### src/rtl/uart_tx_pkg.sv
// rtl/uart_tx_pkg.sv - shared types and constants for the UART frame transmitter
package uart_tx_pkg;

  localparam int DATA_WIDTH_DEFAULT = 8;

  localparam logic PARITY_EVEN = 1'b0;
  localparam logic PARITY_ODD  = 1'b1;

  typedef enum logic [2:0] {
    IDLE,
    START,
    DATA,
    PARITY,
    STOP
  } tx_state_e;

  // Bit counter width, kept at least one bit so a 1-bit frame still synthesises.
  function automatic int cnt_width(input int w);
    return (w > 1) ? $clog2(w) : 1;
  endfunction

endpackage

### src/rtl/uart_tx_serializer.sv
// rtl/uart_tx_serializer.sv - data shift register and bit counter for one frame
module uart_tx_serializer
  import uart_tx_pkg::*;
#(
  parameter int DATA_WIDTH = DATA_WIDTH_DEFAULT
) (
  input  logic                  i_clk,
  input  logic                  i_rst,
  input  logic                  i_load,
  input  logic                  i_shift,
  input  logic [DATA_WIDTH-1:0] i_data,
  output logic                  o_bit,
  output logic                  o_last
);

  localparam int CW = cnt_width(DATA_WIDTH);

  logic [DATA_WIDTH-1:0] r_shift;
  logic [CW-1:0]         r_cnt;
  logic                  r_primed;

  assign o_bit  = r_shift[0];
  assign o_last = (r_cnt == CW'(DATA_WIDTH - 1));

  // The first shift (leaving START) places bit 0 on the line without advancing
  // the counter, so r_cnt indexes the data bit currently being transmitted.
  always_ff @(posedge i_clk or posedge i_rst) begin
    if (i_rst) begin
      r_shift  <= '0;
      r_cnt    <= '0;
      r_primed <= 1'b0;
    end else if (i_load) begin
      r_shift  <= i_data;
      r_cnt    <= '0;
      r_primed <= 1'b0;
    end else if (i_shift) begin
      r_shift  <= r_shift >> 1;
      r_primed <= 1'b1;
      if (r_primed && !o_last) begin
        r_cnt <= r_cnt + 1'b1;
      end
    end
  end

endmodule

### src/rtl/uart_tx_frame_serializer.sv
// rtl/uart_tx_frame_serializer.sv - UART transmit framer: start, data LSB first, optional parity, stop
// Define UART_TX_TWO_STOP_EN for a two-cycle stop bit.
module uart_tx_frame_serializer
  import uart_tx_pkg::*;
#(
  parameter int DATA_WIDTH = DATA_WIDTH_DEFAULT
) (
  input  logic                  tx_clk,
  input  logic                  rst,
  input  logic [DATA_WIDTH-1:0] p_data,
  input  logic                  data_valid,
  input  logic                  parity_enable,
  input  logic                  parity_type,
  output logic                  tx_out,
  output logic                  busy
);

  tx_state_e r_state;
  logic      r_tx;
  logic      r_busy;
  logic      r_par_en;
  logic      r_par_bit;
`ifdef UART_TX_TWO_STOP_EN
  logic      r_stop2;
`endif

  logic w_load;
  logic w_shift;
  logic w_bit;
  logic w_last;

  assign w_load  = (r_state == IDLE) && data_valid;
  assign w_shift = (r_state == START) || ((r_state == DATA) && !w_last);

  uart_tx_serializer #(.DATA_WIDTH(DATA_WIDTH)) u_ser (
    .i_clk   (tx_clk),
    .i_rst   (rst),
    .i_load  (w_load),
    .i_shift (w_shift),
    .i_data  (p_data),
    .o_bit   (w_bit),
    .o_last  (w_last)
  );

  assign tx_out = r_tx;
  assign busy   = r_busy;

  // r_tx is loaded with the level for the state being entered, so it is a
  // clean flop output on the line.
  always_ff @(posedge tx_clk or posedge rst) begin
    if (rst) begin
      r_state   <= IDLE;
      r_tx      <= 1'b1;
      r_busy    <= 1'b0;
      r_par_en  <= 1'b0;
      r_par_bit <= 1'b0;
`ifdef UART_TX_TWO_STOP_EN
      r_stop2   <= 1'b0;
`endif
    end else begin
      case (r_state)
        IDLE: begin
          r_tx   <= 1'b1;
          r_busy <= 1'b0;
          if (data_valid) begin
            r_par_en  <= parity_enable;
            r_par_bit <= (parity_type == PARITY_ODD) ? ~^p_data : ^p_data;
            r_tx      <= 1'b0;
            r_busy    <= 1'b1;
            r_state   <= START;
          end
        end
        START: begin
          r_tx    <= w_bit;
          r_state <= DATA;
        end
        DATA: begin
          if (w_last) begin
            if (r_par_en) begin
              r_tx    <= r_par_bit;
              r_state <= PARITY;
            end else begin
              r_tx    <= 1'b1;
              r_state <= STOP;
            end
          end else begin
            r_tx <= w_bit;
          end
        end
        PARITY: begin
          r_tx    <= 1'b1;
          r_state <= STOP;
        end
        STOP: begin
          r_tx <= 1'b1;
`ifdef UART_TX_TWO_STOP_EN
          if (!r_stop2) begin
            r_stop2 <= 1'b1;
          end else begin
            r_stop2 <= 1'b0;
            r_busy  <= 1'b0;
            r_state <= IDLE;
          end
`else
          r_busy  <= 1'b0;
          r_state <= IDLE;
`endif
        end
        default: begin
          r_tx    <= 1'b1;
          r_busy  <= 1'b0;
          r_state <= IDLE;
        end
      endcase
    end
  end

endmodule

### config.mk
export PLATFORM = ihp-sg13g2
export DESIGN_NAME = uart_tx_frame_serializer
export DESIGN_NICKNAME = d
export VERILOG_FILES = /design/src/rtl/uart_tx_pkg.sv /design/src/rtl/uart_tx_serializer.sv /design/src/rtl/uart_tx_frame_serializer.sv
export SDC_FILE = /design/constraint.sdc
export NUM_CORES = 1
export LEC_CHECK = 0
export BUFFER_PORTS_ARGS = -buffer_cell sg13g2_buf_4
export CAP_MARGIN = 0
export CORE_AREA = 20 20 83 86
export DETAILED_ROUTE_END_ITERATION = 10
export DIE_AREA = 0 0 103 106
export PLACE_DENSITY = 0.87
export REMOVE_ABC_BUFFERS = 1
export SLEW_MARGIN = 20
export SYNTH_ARGS = -nofsm -noshare
export SYNTH_HDL_FRONTEND = slang
export SYNTH_SLANG_ARGS = --single-unit
### constraint.sdc
create_clock -name tx_clk -period 1 [get_ports tx_clk]
set_input_delay 0.05 -clock tx_clk [delete_from_list [all_inputs] [get_ports tx_clk]]
set_output_delay 0.05 -clock tx_clk [all_outputs]
set_load 0.01 [all_outputs]
==> flow_metrics.py <==
metrics = {
    "critical_path": {
        "slowest_delay_ps": 220,
        "start_kind": "register",
        "cp.arrival_ps": 1050,
        "worstSetupPathType": "register to register",
        "required_ps": 1080,
        "r2r_cells": 6,
        "critPathSlowestCell": "dfrbpq_2",
        "crit_path_max_fanout": 7,
        "cp_cell_sequence": "and3_2 -> nor3_2 -> buf_8 -> nand2_1 -> nand4_1 -> mux2_1",
        "critPathCaptureType": "register",
    },
    "synth": {
        "ys_warn_count": 1,
        "syn_avg_cell_area_um2": 16.04,
        "yosysUniqueCellTypes": 30,
        "syn_inst": 138,
        "ys_ff_latch": 19,
        "ys.flop_type": "dfrbpq_1",
        "yosysSeqAreaShare": 0.4205,
        "netlist_area_mm2": 0.002214,
    },
    "finish": {
        "area_delta_synth_final_pct": 16.23,
        "nFillCells": 181,
        "multi_input_area_mm2": 0.001078,
        "final_area_mm2": 0.002573,
        "ff_latch_area_um2": 936.2,
        "nets": 187,
        "stdcell_count": 173,
        "drive_above_1_share": 0.2486,
        "diodes": 0,
    },
    "placed_design": {
        "dp_hpwl_um": 3060,
        "gp_congestion": 0.4932,
        "place_area_mm2": 0.002433,
        "io_buffers": 14,
        "dp.cells": 161,
    },
    "power": {
        "power_w": 0.003365,
        "p_per_area_mw_per_mm2": 1308,
        "power.leakage_nw": 93.24,
        "ir_drop_mv": 14.87,
    },
    "route": {
        "drt-vias-per-instance": 6.214,
        "wl_metal4_um": 257,
        "drc_errors": 0,
        "metal3_length_um": 1568,
        "drt-wirelength-per-cell_um": 23.33,
        "drt_iter0_drc": 99,
        "firstDrtPassIters": 4,
        "postRouteAntennaNets": 0,
        "finalWirelength_um": 4036,
        "metal2Wirelength_um": 2209,
        "num_vias": 1075,
    },
    "clocking": {
        "clk_latency_ps": 200,
        "cts_tree": "built",
        "numCtsBuffers": 5,
        "cts_buffer_depth": 2,
        "path_clk_slew_ps": 60,
        "cts_root_buf": "buf_2",
        "cts.sinks": 19,
        "htreeDepth": 2,
    },
    "floorplanning": {
        "nWellTaps": 0,
        "initial_utilization": 0.5865,
        "dieArea_mm2": 0.01092,
        "die_h_um": 106,
        "io_pins": 15,
        "die_w_um": 103,
        "core_area_mm2": 0.003774,
        "rows": 16,
    },
    "hold_path": {
        "whs_path_depth": 3,
        "hold_path.class": "input port to register",
    },
    "global_routing": {
        "grt_use_total": 0.05433,
        "grt_pass1_vias": 1035,
        "antenna_found_initial": 0,
        "grt_pass1_wl_um": 6364,
        "overflow": 0,
        "grt_max_degree": 9,
    },
    "timing": {
        "relSlewSlack": 0.9230,
        "drv_fanout": 0,
        "tightest_slew_ps": 193.1,
        "drv_slew": 0,
        "finalCriticalPeriod_ps": 967.5,
        "whs_ps": 37.87,
        "fmax_mhz": 1034,
        "setup_viol": 0,
        "finalHoldViolations": 0,
        "min_period_over_period": 0.9675,
        "skew_ps": 9.259,
    },
    "flow_run": {
        "drv_cap": 0,
    },
    "status": {
        "outcome": "completed",
    },
}
## worst max-delay path: cells and delay by family, from the launching register on
kind	cells	cell delay, ps
muxes	1	150
buffers and inverters	1	80
and+or+nand+nor	4	410
DFF	1	220
## state kept, by name (all words and copies together) (netlist names)
name            flops
r_par_en            1
busy                1
r_state             3
u_ser.r_shift       8
tx_out              1
u_ser.r_cnt         3
r_par_bit           1
u_ser.r_primed      1
## repair_timing
action,4_1_cts,5_1_grt
endpoints found under the hold margin,1,0
setup buffers,0,5
pin swaps,0,6
resized for setup,1,9
hold buffers,1,0
endpoints found under the setup margin,1,13
## per-layer routing
metal / up-vias / part of all wire / track usage
Metal5: - / 0 / 0
Metal4: 0 / 0.064 / 0
Metal3: 43 / 0.39 / 0.07275
Metal2: 473 / 0.55 / 0.1577
Metal1: 559 / - / -
## metrics by stage
stage | util | setup slack (ps) | TNS [ps]
after detailed placement | 0.6447 | -10.98 | -10.98
final | 0.6817 | 32.55 | 0
after CTS | 0.6630 | 15.36 | 0
after global routing | 0.6817 | -14.45 | -72.45
after global placement | 0.6447 | 28.32 | 0
after floorplan | - | 25.79 | 0
## layout make-up
class	count	area share
flip-flops and latches	19	0.3639
clock inverters	1	0.002116
repair buffers	37	0.1819
multi-input cells	104	0.4189
clock buffers	5	0.01763
inverters	7	0.01551
## report_power, final
group / switching [W] / internal [W]
sequential: 0.000190 / 0.00152
clock: 0.000163 / 0.000102
combinational: 0.000656 / 0.000731
## final timing paths
| kind | startpoint | end | slack [ps] |
|---|---|---|---|
| min in group asynchronous | rst | u_ser.r_shift[1] | 150 |
| worst max-delay path | u_ser.r_cnt[0] | u_ser.r_shift[1] | 30 |
| worst min-delay path | p_data[7] | u_ser.r_shift[7] | 40 |
| worst min register to register | r_par_bit | r_par_bit | 300 |
| max in group asynchronous | rst | busy | 640 |
| worst max register to register | u_ser.r_cnt[0] | u_ser.r_shift[1] | 30 |
## placed cells by master, fill, tap and decap left out, types with 2 or more instances in the layout
cell / n
buf_4: 14
mux2_1: 7
nor2b_1: 7
a21oi_1: 8
nand2_1: 21
buf_2: 9
nand4_1: 7
o21ai_1: 15
or2_1: 2
nor2_2: 2
nor3_2: 2
inv_1: 7
nor2_1: 5
buf_8: 5
and2_2: 2
dfrbpq_1: 16
nand3_1: 2
buf_1: 13
xnor2_1: 8
dfrbpq_2: 3
a22oi_1: 7
## cell usage after synthesis (2+ instances only)
library cell  count  share of area
nand2_1          22          0.072
dfrbpq_1         19           0.42
o21ai_1          15          0.061
a21oi_1           8          0.033
xnor2_1           8          0.052
a22oi_1           7          0.034
mux2_1            7          0.057
nand4_1           7          0.034
nor2b_1           7          0.029
inv_1             6          0.015
nor2_1            6          0.020
and2_1            2         0.0082
buf_1             2         0.0066
buf_16            2          0.041
buf_8             2          0.021
nand3_1           2         0.0082
nor3_2            2          0.015
or2_1             2         0.0082
## cells by family (layout without fill, tap and decap cells)
| group | after synthesis | in the layout | synth area share |
|---|---|---|---|
| buffers and inverters | 15 | 50 | 0.09755 |
| and+or+nand+nor | 57 | 57 | 0.2304 |
| AOI/OAI and AO/OA | 31 | 31 | 0.1351 |
| DFF | 19 | 19 | 0.4205 |
| muxes | 7 | 7 | 0.05738 |
| xor gates and xnor gates | 9 | 9 | 0.05902 |
No activity file was read; power rests on OpenSTA's default activity.
